`src/rtl/eth_hdr_capture_ctrl.sv`:
```
// Byte-serial Ethernet header sequencer: captures DA/SA/optional 802.1Q tag/EtherType
// from the post-SFD byte stream and forwards the remaining bytes as payload.
module eth_hdr_capture_ctrl #(
  parameter bit          VLAN_EN       = 1'b1,
  parameter logic [15:0] TPID          = 16'h8100,
  parameter int          MIN_HDR_BYTES = 14
) (
  input  logic        clk,
  input  logic        rst,
  input  logic [7:0]  byte_i,
  input  logic        byte_valid_i,
  input  logic        sof_i,
  input  logic        eof_i,
  output logic        hdr_valid_o,
  output logic [47:0] dst_mac_o,
  output logic [47:0] src_mac_o,
  output logic [15:0] ethertype_o,
  output logic        vlan_present_o,
  output logic [15:0] vlan_tci_o,
  output logic [7:0]  payload_byte_o,
  output logic        payload_valid_o,
  output logic        payload_eof_o,
  output logic        runt_o
);

  localparam logic [3:0] LAST_HDR_IDX = 4'(MIN_HDR_BYTES - 1);

  typedef enum logic [2:0] {
    IDLE    = 3'd0,
    HDR     = 3'd1,
    TAG     = 3'd2,
    PAYLOAD = 3'd3,
    DRAIN   = 3'd4
  } state_e;

  state_e      state_q, state_d;
  logic [3:0]  cnt_q, cnt_d;
  logic [47:0] dst_sh_q, dst_sh_d;
  logic [47:0] src_sh_q, src_sh_d;
  logic [15:0] type_sh_q, type_sh_d;
  logic [15:0] tci_sh_q, tci_sh_d;
  logic        vlan_sh_q, vlan_sh_d;
  logic [47:0] dst_mac_q, dst_mac_d;
  logic [47:0] src_mac_q, src_mac_d;
  logic [15:0] ethertype_q, ethertype_d;
  logic [15:0] vlan_tci_q, vlan_tci_d;
  logic        vlan_present_q, vlan_present_d;
  logic        hdr_valid_q, hdr_valid_d;
  logic        runt_q, runt_d;
  logic [7:0]  payload_byte_q, payload_byte_d;
  logic        payload_valid_q, payload_valid_d;
  logic        payload_eof_q, payload_eof_d;
  logic        complete_s;

  // Next-state, shadow-capture and output computation for one received byte
  always_comb begin
    state_d         = state_q;
    cnt_d           = cnt_q;
    dst_sh_d        = dst_sh_q;
    src_sh_d        = src_sh_q;
    type_sh_d       = type_sh_q;
    tci_sh_d        = tci_sh_q;
    vlan_sh_d       = vlan_sh_q;
    dst_mac_d       = dst_mac_q;
    src_mac_d       = src_mac_q;
    ethertype_d     = ethertype_q;
    vlan_tci_d      = vlan_tci_q;
    vlan_present_d  = vlan_present_q;
    hdr_valid_d     = 1'b0;
    runt_d          = 1'b0;
    payload_byte_d  = payload_byte_q;
    payload_valid_d = 1'b0;
    payload_eof_d   = 1'b0;
    complete_s      = 1'b0;

    if (byte_valid_i && sof_i) begin
      // A payload byte is always on the outputs by the time the next sof is seen,
      // so a restart from PAYLOAD never needs a late payload_eof_o.
      runt_d    = eof_i || (state_q == HDR) || (state_q == TAG);
      dst_sh_d  = {dst_sh_q[39:0], byte_i};
      tci_sh_d  = 16'h0000;
      vlan_sh_d = 1'b0;
      if (eof_i) begin
        state_d = IDLE;
        cnt_d   = 4'd0;
      end else begin
        state_d = HDR;
        cnt_d   = 4'd1;
      end
    end else if (byte_valid_i) begin
      case (state_q)
        HDR: begin
          if (cnt_q < 4'd6) begin
            dst_sh_d = {dst_sh_q[39:0], byte_i};
          end else if (cnt_q < 4'd12) begin
            src_sh_d = {src_sh_q[39:0], byte_i};
          end else begin
            type_sh_d = {type_sh_q[7:0], byte_i};
          end
          if (cnt_q == LAST_HDR_IDX) begin
            cnt_d = 4'd0;
            if (VLAN_EN && ({type_sh_q[7:0], byte_i} == TPID)) begin
              runt_d  = eof_i;
              state_d = eof_i ? IDLE : TAG;
            end else begin
              complete_s = 1'b1;
              state_d    = eof_i ? DRAIN : PAYLOAD;
            end
          end else if (eof_i) begin
            runt_d  = 1'b1;
            state_d = IDLE;
            cnt_d   = 4'd0;
          end else begin
            cnt_d = cnt_q + 4'd1;
          end
        end
        TAG: begin
          vlan_sh_d = 1'b1;
          if (cnt_q < 4'd2) begin
            tci_sh_d = {tci_sh_q[7:0], byte_i};
          end else begin
            type_sh_d = {type_sh_q[7:0], byte_i};
          end
          if (cnt_q == 4'd3) begin
            complete_s = 1'b1;
            cnt_d      = 4'd0;
            state_d    = eof_i ? DRAIN : PAYLOAD;
          end else if (eof_i) begin
            runt_d  = 1'b1;
            state_d = IDLE;
            cnt_d   = 4'd0;
          end else begin
            cnt_d = cnt_q + 4'd1;
          end
        end
        PAYLOAD: begin
          payload_byte_d  = byte_i;
          payload_valid_d = 1'b1;
          payload_eof_d   = eof_i;
          state_d         = eof_i ? IDLE : PAYLOAD;
        end
        // IDLE and DRAIN (header ended on the frame's last byte) drop stray bytes
        IDLE, DRAIN: state_d = IDLE;
        default:     state_d = IDLE;
      endcase
    end else begin
      state_d = state_q;
    end

    if (complete_s) begin
      hdr_valid_d    = 1'b1;
      dst_mac_d      = dst_sh_d;
      src_mac_d      = src_sh_d;
      ethertype_d    = type_sh_d;
      vlan_tci_d     = tci_sh_d;
      vlan_present_d = vlan_sh_d;
    end else begin
      hdr_valid_d = 1'b0;
    end
  end

  // State, shadow and output registers with synchronous reset
  always_ff @(posedge clk) begin
    if (rst) begin
      state_q         <= IDLE;
      cnt_q           <= 4'd0;
      dst_sh_q        <= 48'h0;
      src_sh_q        <= 48'h0;
      type_sh_q       <= 16'h0;
      tci_sh_q        <= 16'h0;
      vlan_sh_q       <= 1'b0;
      dst_mac_q       <= 48'h0;
      src_mac_q       <= 48'h0;
      ethertype_q     <= 16'h0;
      vlan_tci_q      <= 16'h0;
      vlan_present_q  <= 1'b0;
      hdr_valid_q     <= 1'b0;
      runt_q          <= 1'b0;
      payload_byte_q  <= 8'h00;
      payload_valid_q <= 1'b0;
      payload_eof_q   <= 1'b0;
    end else begin
      state_q         <= state_d;
      cnt_q           <= cnt_d;
      dst_sh_q        <= dst_sh_d;
      src_sh_q        <= src_sh_d;
      type_sh_q       <= type_sh_d;
      tci_sh_q        <= tci_sh_d;
      vlan_sh_q       <= vlan_sh_d;
      dst_mac_q       <= dst_mac_d;
      src_mac_q       <= src_mac_d;
      ethertype_q     <= ethertype_d;
      vlan_tci_q      <= vlan_tci_d;
      vlan_present_q  <= vlan_present_d;
      hdr_valid_q     <= hdr_valid_d;
      runt_q          <= runt_d;
      payload_byte_q  <= payload_byte_d;
      payload_valid_q <= payload_valid_d;
      payload_eof_q   <= payload_eof_d;
    end
  end

  assign hdr_valid_o     = hdr_valid_q;
  assign dst_mac_o       = dst_mac_q;
  assign src_mac_o       = src_mac_q;
  assign ethertype_o     = ethertype_q;
  assign vlan_present_o  = vlan_present_q;
  assign vlan_tci_o      = vlan_tci_q;
  assign payload_byte_o  = payload_byte_q;
  assign payload_valid_o = payload_valid_q;
  assign payload_eof_o   = payload_eof_q;
  assign runt_o          = runt_q;

endmodule

```
`config.mk`:
```
export PLATFORM = asap7
export DESIGN_NAME = eth_hdr_capture_ctrl
export DESIGN_NICKNAME = d
export VERILOG_FILES = /design/src/rtl/eth_hdr_capture_ctrl.sv
export SDC_FILE = /design/constraint.sdc
export NUM_CORES = 1
export LEC_CHECK = 0
export ABC_AREA = 1
export BUFFER_PORTS_ARGS = -buffer_cell BUFx3_ASAP7_75t_R
export CAP_MARGIN = 20
export CELL_PAD_IN_SITES_DETAIL_PLACEMENT = 1
export CELL_PAD_IN_SITES_GLOBAL_PLACEMENT = 1
export CORE_MARGIN = 2
export CORE_UTILIZATION = 40
export CORNER = WC
export CTS_CLUSTER_DIAMETER = 20
export DETAILED_ROUTE_END_ITERATION = 10
export PLACE_DENSITY = 0.72
export SYNTH_ARGS = -nofsm -noshare
export SYNTH_HDL_FRONTEND = slang
export SYNTH_SLANG_ARGS = --single-unit
```
`constraint.sdc`:
```
# times in ps, capacitances in fF
create_clock -name clk -period 510 [get_ports clk]
set_clock_uncertainty 20 [all_clocks]
set_input_delay 51 -clock clk [delete_from_list [all_inputs] [get_ports clk]]
set_output_delay 51 -clock clk [all_outputs]
set_load 1 [all_outputs]
```
==> results.py, run 1 <==
metrics = {
    "sta": {
        "fin_crit_sh_pct": 96.0,
        "slew_headroom_pct": 21.4,
        "hold_viol": 0,
        "holdWs_ps": 8.35,
        "rsz0062_at_grt": "no",
        "setup_slack_ps": 20.4,
        "fmax_mhz": 2040,
        "worstMarginPinSlew_ps": 252,
        "tns_ps": 0,
        "setup_viol": 0,
        "slew_viol_final": 0,
        "fin_crit_ps": 490,
    },
    "route": {
        "drtIter0Drc": 192,
        "firstDrtPassIters": 4,
        "ant_nets": 0,
        "vias_per_cell": 6.61,
        "drc": 0,
        "vias": 12700,
        "wl_per_cell_um": 2.21,
        "drt_wl_total_um": 4240,
    },
    "placed_design": {
        "hpwl_um": 3180,
        "dp.cells": 1853,
        "place_congestion": 0.549,
        "pre_cts_slack_ps": 23.1,
        "port_buffers": 153,
    },
    "floorplanning": {
        "dieWidth_um": 26.2,
        "row_count": 81,
        "pin_count": 154,
        "start_util_pct": 40.9,
        "die-area_sq_um": 689,
        "die_h_um": 26.2,
        "core_area_sq_um": 484,
    },
    "clock_tree": {
        "clk_pin_slew_ps": 23,
        "cts_tree": "built",
        "h-tree-depth": 1,
        "numCtsBuffers": 18,
        "cts_sinks": 277,
        "clk_latency_ps": 125,
        "cts_root_buffer": "BUFx8",
        "clock_path_buffers": 3,
    },
    "power": {
        "internal-power_mw": 0.768,
        "switching_share_pct": 22.7,
        "cellPowerDensity_nw_per_um2": 4480,
        "power.leakage_nw": 3230,
        "finalPower_mw": 0.998,
        "seqPwrFrac_pct": 52.0,
        "power_frac_comb_pct": 6.5,
        "clockPowerShare_pct": 41.5,
        "worst_ir_drop_vdd_v": 0.00197,
        "p_switching_mw": 0.227,
    },
    "global_route": {
        "grt_usage_pct": 7.30,
        "grt_pass1_vias": 12400,
        "grt_max_degree": 60,
        "grt_remaining_overflow": 0,
        "grt_pass1_wl_um": 6630,
    },
    "setup_path": {
        "crit_type": "reg2reg",
        "setup.worst_path.end_class": "flip-flop",
        "critPathArrivalTime_ps": 578,
        "worstPathRequired_ps": 599,
        "reg2reg_slack_ps": 20,
        "start_kind": "flip-flop",
        "worstRegToRegCells": 8,
        "critPathMaxFanout": 15,
    },
    "yosys": {
        "synth_ff_type": "DFFHQNx1",
        "syn_inst": 1579,
        "synth_top_area_share_pct": 40.8,
        "async_flop_share_pct": 0,
        "ys_top_cells_by_area": "DFFHQNx1 (41%), AOI21x1 (11%), OAI21x1 (11%)",
        "synth_cell_types": 30,
        "synth_nets": 1592,
        "ys_ff_latch": 277,
        "avgSynthCellArea_sq_um": 0.125,
        "synthesis.area_sq_um": 198,
        "synth.largest_area_cell": "DFFHQNx1",
        "ys_warn_count": 1,
        "synth_top_cells_by_count": "DFFHQNx1 (277), INVx1 (237), NAND2x1 (237), AOI21x1 (190), OAI21x1 (188)",
        "yosysSeqAreaShare_pct": 40.8,
        "synthMostInstantiatedCell": "DFFHQNx1",
    },
    "finish": {
        "drive_above_1_share_pct": 28.4,
        "diodes": 0,
        "final_cells": 1916,
        "area_delta_synth_final_pct": 12.6,
        "nFillCells": 3142,
        "num-nets-final": 1755,
    },
    "hold_path": {
        "min_path_cells": 5,
        "hp-class": "in2reg",
    },
    "status": {
        "status": "finished, final reports clean",
    },
    "job": {
        "cap_violations": 0,
    },
}
[registers in the layout (all words and copies together), names as in the netlist]
register         cells
dst_sh_q            48
vlan_sh_q            1
ethertype_o         16
src_sh_q            48
payload_eof_o        1
vlan_tci_o          16
runt_o               1
payload_valid_o      1
dst_mac_o           48
src_mac_o           48
payload_byte_o       8
cnt_q                4
type_sh_q           16
tci_sh_q            16
vlan_present_o       1
hdr_valid_o          1
state_q              3
[layout by cell type (no fill, tap or decap), types with 5 or more instances in the layout]
master and instances:
NAND2x1 237, BUFx6f 26, BUFx3 166, BUFx16f 16
NOR2x1 73, OAI21x1 188, DFFHQNx1 275, OA21x2 28
OR3x1 5, AND2x2 149, BUFx5 7, INVx1 236
AND3x1 10, BUFx2 66, OA211x2 9, AO21x1 34
AOI21x1 190
[stage by stage]
stage | area (sq um) | util (%)
floorplan | 198 | -
global placement | 213 | 44.0
detailed placement | 213 | 44.0
CTS | 221 | 45.7
global route | 223 | 46.0
finish | 223 | 46.0
[power by group through the flow]
stage / Sequential (mW) / Clock [mW] / Combinational (mW)
after floorplan: 0.535 / 0 / 0.0531
after global placement: 0.535 / 0 / 0.0636
after detailed placement: 0.535 / 0 / 0.0641
after CTS: 0.519 / 0.420 / 0.0658
after global routing: 0.518 / 0.435 / 0.0687
final: 0.519 / 0.414 / 0.0650
[kinds of logic after synthesis]
logic type                synth area share, %
and+or+nand+nor                          22.1
DFF                                      40.8
AOI/OAI and AO/OA                        25.9
buffers and inverters                    11.1
xor gates and xnor gates               0.0810
[routing by layer]
metal	global-route usage, %	routed length [um]	part of all wire [%]	vias up
M4	1.97	248	5.8	113
M7	0	0	0	-
M6	0	0	0	0
M5	1.53	119	2.8	0
M3	15.2	2070	49	368
M2	16.7	1800	42	6988
M1	-	-	-	5198
[path summary, 6_finish.rpt]
| path | to | startpoint |
|---|---|---|
| worst min-delay path | state_q[1] | byte_valid_i |
| worst max-delay path | dst_mac_o[25] | state_q[2] |
| worst max register to register | dst_mac_o[25] | state_q[2] |
| worst min register to register | dst_mac_o[13] | dst_mac_o[13] |
[repair_timing]
action / 4_1_cts / 5_1_grt
hold buffers: 13 / 0
endpoints found under the hold margin: 32 / 0
setup buffers: 0 / 18
gates resized for setup: 0 / 4
endpoints found under the setup margin: 0 / 58
[layout make-up]
cell class                      count  area (sq um)  share of cell area, %
Multi-Input combinational cell    941          95.2                   42.7
Sequential cell                   277          80.8                   36.3
Timing Repair Buffer              261          23.8                   10.7
Inverter                          243          10.9                   4.87
Clock buffer                       31          7.42                   3.33
Tap cell                          162          4.72                   2.12
Clock inverter                      1         0.102                 0.0458
[critical path, stage by stage, from the launching register on]
cell	delay (ps)
DFFHQNx2	119
NAND3x2	51
NOR2x1	28
AOI21x1	58
BUFx5	76
BUFx2	50
AOI21x1	23
NAND2x1	28
AOI21x1	16
Note: power is estimated with default switching activity, not from simulation.
==> inputs of run 2 (changes only) <==
- CTS_BUF_LIST: unset -> BUFx4_ASAP7_75t_R BUFx8_ASAP7_75t_R
==> run 2 against run 1 <==
Against the previous run: cell area is 0.45% higher; sequential cell count is the same; sequential power about the same; critical endpoint unchanged; register-to-register slack got worse by 2 ps; clock power rose by 13%; total power grew 5.4%; worst setup slack lost 2.5 ps; non-clock buffer count fell by 20.
==> results.py, run 2 (synthesis gave the netlist of run 1 again) <==
metrics = {
    "status": {
        "status": "finished, final reports clean",
    },
    "floorplanning": {
        "pin_count": 154,
        "die_h_um": 26.2,
        "core_area_sq_um": 484,
        "die-area_sq_um": 689,
        "dieWidth_um": 26.2,
        "row_count": 81,
        "start_util_pct": 40.9,
    },
    "clock_tree": {
        "h-tree-depth": 2,
        "postCtsSetupBuffers": 0,
        "cts_tree": "built",
        "clk_latency_ps": 119,
        "cts_root_buffer": "BUFx8",
        "clk_pin_slew_ps": 23,
        "clock_path_buffers": 3,
        "cts_sinks": 277,
        "numCtsBuffers": 37,
    },
    "hold_path": {
        "whs_endpoint": "state_q[0]",
        "min_path_cells": 5,
        "hp-class": "in2reg",
        "holdCritStartpoint": "rst",
    },
    "sta": {
        "fmax_mhz": 2030,
        "slew_viol_final": 0,
        "fin_crit_ps": 492,
        "setup_viol": 0,
        "worstMarginPinSlew_ps": 252,
        "fin_crit_sh_pct": 96.5,
        "slew_headroom_pct": 21.2,
        "hold_viol": 0,
        "rsz0062_at_grt": "yes",
    },
    "global_route": {
        "grt_pass1_vias": 12600,
        "grt_pass1_wl_um": 6730,
        "grt_usage_pct": 7.47,
        "grt_remaining_overflow": 0,
        "grt_max_degree": 60,
    },
    "route": {
        "drt_wl_total_um": 4290,
        "vias": 12700,
        "drc": 0,
        "drtIter0Drc": 196,
        "firstDrtPassIters": 4,
        "wl_per_cell_um": 2.22,
        "vias_per_cell": 6.58,
        "ant_nets": 0,
    },
    "finish": {
        "drive_above_1_share_pct": 29.0,
        "diodes": 0,
        "final_cells": 1930,
        "final_cell_mix": "DFFHQNx1 (275), NAND2x1 (237), INVx1 (236), AOI21x1 (190), OAI21x1 (188)",
        "num-nets-final": 1754,
        "fin_util_pct": 46.2,
        "layout_commonest_cell": "DFFHQNx1",
        "area_delta_synth_final_pct": 13.1,
    },
    "setup_path": {
        "crit_type": "reg2reg",
        "reg2reg_slack_ps": 18,
        "worstRegToRegCells": 8,
        "critPathMaxStageDelay_ps": 121,
        "start_kind": "flip-flop",
        "crit_top_cell": "AOI21x1",
        "worstPathRequired_ps": 593,
        "setup.worst_path.end_class": "flip-flop",
        "r2r_end": "dst_mac_o[25]",
        "crit_slowest_cell": "DFFHQNx2",
        "regToRegStartpoint": "state_q[2]",
        "critPathArrivalTime_ps": 575,
        "critPathMaxFanout": 15,
        "crit_chain": "NAND3x2 > NOR2x1 > AOI21x1 > BUFx5 > BUFx2 > AOI21x1 > NAND2x1 > AOI21x1",
    },
    "power": {
        "worst_ir_drop_vdd_v": 0.00154,
        "cellPowerDensity_nw_per_um2": 4700,
        "power.leakage_nw": 3220,
        "finalPower_mw": 1.05,
    },
    "placed_design": {
        "place_congestion": 0.549,
        "dp.cells": 1853,
        "hpwl_um": 3180,
        "port_buffers": 153,
    },
    "job": {
        "cap_violations": 0,
    },
}
==> run 2: changes by cell type in the layout (fill, tap and decap cells not counted) <==
| cell | previous run | this run |
|---|---|---|
| BUFx8 | 4 | 49 |
| BUFx2 | 66 | 41 |
| BUFx16f | 16 | 0 |
| BUFx4 | 0 | 13 |
| INVx2 | 4 | 8 |
| BUFx10 | 3 | 0 |
| BUFx4f | 3 | 0 |
| BUFx5 | 7 | 9 |
| BUFx6f | 26 | 24 |
| BUFx24 | 1 | 0 |
| INVx3 | 1 | 2 |
| INVx5 | 1 | 0 |
==> run 2: area by class of cell <==
type | count | area (sq um)
multi-input cells | 941 | 95.2
flip-flops and latches | 277 | 80.8
repair buffers | 241 | 22.2
fillers | 3145 | 260
clock buffers | 61 | 9.72
clock inverters | 5 | 0.306
well taps | 162 | 4.72
inverters | 243 | 10.9
==> run 2: worst max path at each step <==
stage / from / to / cells past startpoint
4_1_cts: state_q[2] / dst_mac_o[25] / 8
3_5_place_dp: state_q[2] / dst_mac_o[42] / 8
6_report: state_q[2] / dst_mac_o[25] / 8
3_3_place_gp: cnt_q[3] / ethertype_o[4] / 8
2_1_floorplan: state_q[1] / dst_mac_o[18] / 10
5_1_grt: cnt_q[3] / src_mac_o[17] / 8
==> run 2: report_power, final <==
group / switching (mW) / internal, mW
sequential: 0.00357 / 0.514
clock: 0.183 / 0.285
combinational: 0.0439 / 0.0185
==> run 2: per-layer routing <==
layer / GRT usage, % / vias up / routed length, um
M6: 0 / 0 / 0
M3: 15.3 / 394 / 2090
M2: 16.7 / 6956 / 1780
M5: 1.90 / 0 / 142
M1: - / 5211 / -
M7: 0 / - / 0
M4: 2.38 / 141 / 284
==> run 2: worst max-delay path, delay by kind of cell, from the launching register on <==
family          cells  cell delay [ps]
flops               1              121
compound gates      3               97
buf+inv             2              126
simple gates        3              106
==> run 2: repair_timing <==
item / 4_1_cts / 5_1_grt
hold buffers: 11 / 0
endpoints found under the hold margin: 29 / 0
endpoints found under the setup margin: 0 / 25
resized for setup: 0 / 2
==> run 2: metrics by stage <==
stage / hold WS (ps) / worst slack [ps] / instance area [sq um] / TNS (ps)
detailed placement: 74.3 / 23.1 / 213 / 0
floorplan: 60.3 / 49.3 / 198 / 0
global placement: 73.1 / 27.7 / 213 / 0
global route: 5.20 / -1.63 / 224 / -3.05
CTS: 2.86 / 9.16 / 224 / 0
finish: 9.14 / 17.9 / 224 / 0
==> inputs of run 3 (changes only) <==
- CTS_CLUSTER_DIAMETER: 20 -> unset
- clock period: 510 -> 500 ps (I/O delays scaled with it)
==> run 3 against run 2 <==
Against the previous run: register-to-register slack improved by 2 ps; clock-buffer cell count decreased by 5; die area unchanged; utilization decreased by 0.35 points; non-clock buffer count decreased by 10; cell area decreased by 0.75%; clock power decreased by 3%; highest routed layer unchanged.
==> results.py, run 3 (synthesis gave the netlist of run 1 again) <==
metrics = {
    "hold_path": {
        "min_path_cells": 4,
        "holdCritStartpoint": "sof_i",
        "whs_endpoint": "runt_o",
        "hp-class": "in2reg",
    },
    "power": {
        "clockPowerShare_pct": 43.2,
        "switching_share_pct": 22.0,
        "power_frac_comb_pct": 6.3,
        "power.leakage_nw": 3180,
        "finalPower_mw": 1.05,
        "worst_ir_drop_vdd_v": 0.00165,
        "p_switching_mw": 0.231,
        "cellPowerDensity_nw_per_um2": 4720,
        "seqPwrFrac_pct": 50.4,
        "internal-power_mw": 0.815,
    },
    "clock_tree": {
        "clk_pin_slew_ps": 20,
        "cts_root_buffer": "BUFx8",
        "h-tree-depth": 2,
        "clock_path_buffers": 3,
        "clk_latency_ps": 117,
        "numCtsBuffers": 37,
        "cts_tree": "built",
        "cts_sinks": 277,
    },
    "global_route": {
        "grt_pass1_wl_um": 6630,
        "grt_pass1_vias": 12300,
        "grt_remaining_overflow": 0,
        "grt_max_degree": 57,
        "grt_usage_pct": 7.35,
    },
    "sta": {
        "fin_crit_sh_pct": 95.9,
        "setup_slack_ps": 20.3,
        "slew_viol_final": 0,
        "slew_headroom_pct": 11.2,
        "fin_crit_ps": 480,
        "holdWs_ps": 9.89,
        "hold_viol": 0,
        "fmax_mhz": 2080,
        "setup_viol": 0,
        "worstMarginPinSlew_ps": 284,
    },
    "finish": {
        "diodes": 0,
        "layout_commonest_cell": "DFFHQNx1",
        "final_cell_mix": "DFFHQNx1 (276), INVx1 (236), NAND2x1 (236), AOI21x1 (190), OAI21x1 (188)",
        "area_delta_synth_final_pct": 12.2,
        "num-nets-final": 1744,
        "drive_above_1_share_pct": 28.3,
        "fin_util_pct": 45.9,
        "nFillCells": 3097,
    },
    "setup_path": {
        "setup.worst_path.end_class": "flip-flop",
        "start_kind": "flip-flop",
        "crit_top_cell": "AOI21x1",
        "worstRegToRegCells": 8,
        "reg2reg_slack_ps": 20,
        "critPathArrivalTime_ps": 547,
        "crit_chain": "NAND3x2 > NOR2x1 > AOI21x1 > BUFx10 > NOR2x1 > AOI21x1 > NAND2x1 > AOI21x1",
        "worstPathRequired_ps": 568,
        "crit_slowest_cell": "DFFHQNx1",
        "critical-path-top-delay-family": "simple AND/OR/NAND/NOR gates",
        "critPathMaxFanout": 25,
        "r2r_end": "dst_mac_o[23]",
        "critPathBufInv": 1,
        "crit_type": "reg2reg",
        "regToRegStartpoint": "state_q[1]",
        "critPathMaxStageDelay_ps": 108,
    },
    "route": {
        "wl_per_cell_um": 2.23,
        "drtIter0Drc": 173,
        "vias_per_cell": 6.68,
        "drc": 0,
        "drt_wl_total_um": 4260,
        "vias": 12800,
        "ant_nets": 0,
        "firstDrtPassIters": 3,
    },
    "floorplanning": {
        "die_h_um": 26.2,
        "row_count": 81,
        "die-area_sq_um": 689,
        "dieWidth_um": 26.2,
        "core_area_sq_um": 484,
        "start_util_pct": 40.9,
        "pin_count": 154,
    },
    "status": {
        "status": "finished, final reports clean",
    },
    "placed_design": {
        "pre_cts_slack_ps": 16.6,
        "place_congestion": 0.543,
        "hpwl_um": 3120,
        "port_buffers": 153,
    },
    "job": {
        "cap_violations": 0,
    },
}
## run 3: worst min-delay path, cell delays in order
cell and delay (ps):
BUFx3 28, INVx1 29, NAND2x1 17, OA21x2 39
## run 3: layout make-up
class	count	area (sq um)	share of cell area (%)
Timing Repair Buffer	231	21.3	9.60
Sequential cell	277	80.8	36.4
Clock inverter	2	0.146	0.0656
Inverter	243	10.9	4.89
Multi-Input combinational cell	941	95.2	42.9
Clock buffer	56	9.07	4.08
Tap cell	162	4.72	2.13
## run 3: through the flow
stage	setup TNS [ps]	std cells	instance area (sq um)
floorplan	0	1579	198
global placement	0	1837	211
detailed placement	0	1837	211
CTS	0	1909	222
global route	-0.450	1912	222
finish	0	1912	222
## run 3: what timing repair did
| item | in CTS | in global routing |
|---|---|---|
| hold buffers | 14 | 0 |
| resized for setup | 0 | 7 |
| endpoints found under the hold margin | 38 | 0 |
| endpoints found under the setup margin | 0 | 44 |
| setup buffers | 0 | 3 |
## run 3: power by group through the flow
stage | combinational (mW) | clock [mW] | sequential (mW)
floorplan | 0.0542 | 0 | 0.546
global placement | 0.0648 | 0 | 0.546
detailed placement | 0.0649 | 0 | 0.546
CTS | 0.0668 | 0.461 | 0.529
global route | 0.0699 | 0.477 | 0.529
finish | 0.0662 | 0.453 | 0.529
## run 3: how the worst max path moves through the flow
stage	start	to	cells past startpoint
finish	state_q[1]	dst_mac_o[23]	8
global route	state_q[1]	dst_mac_o[23]	8
CTS	cnt_q[3]	dst_mac_o[9]	8
detailed placement	state_q[2]	dst_mac_o[23]	8
floorplan	state_q[1]	dst_mac_o[18]	10
global placement	state_q[2]	dst_mac_o[11]	8
## run 3: metal layers
layer / GRT usage, % / wire (um) / vias to the layer above
M1: - / - / 5183
M3: 15.1 / 2090 / 409
M4: 2.43 / 281 / 136
M5: 1.67 / 110 / 0
M7: 0 / 0 / -
M6: 0 / 0 / 0
M2: 16.6 / 1780 / 7043
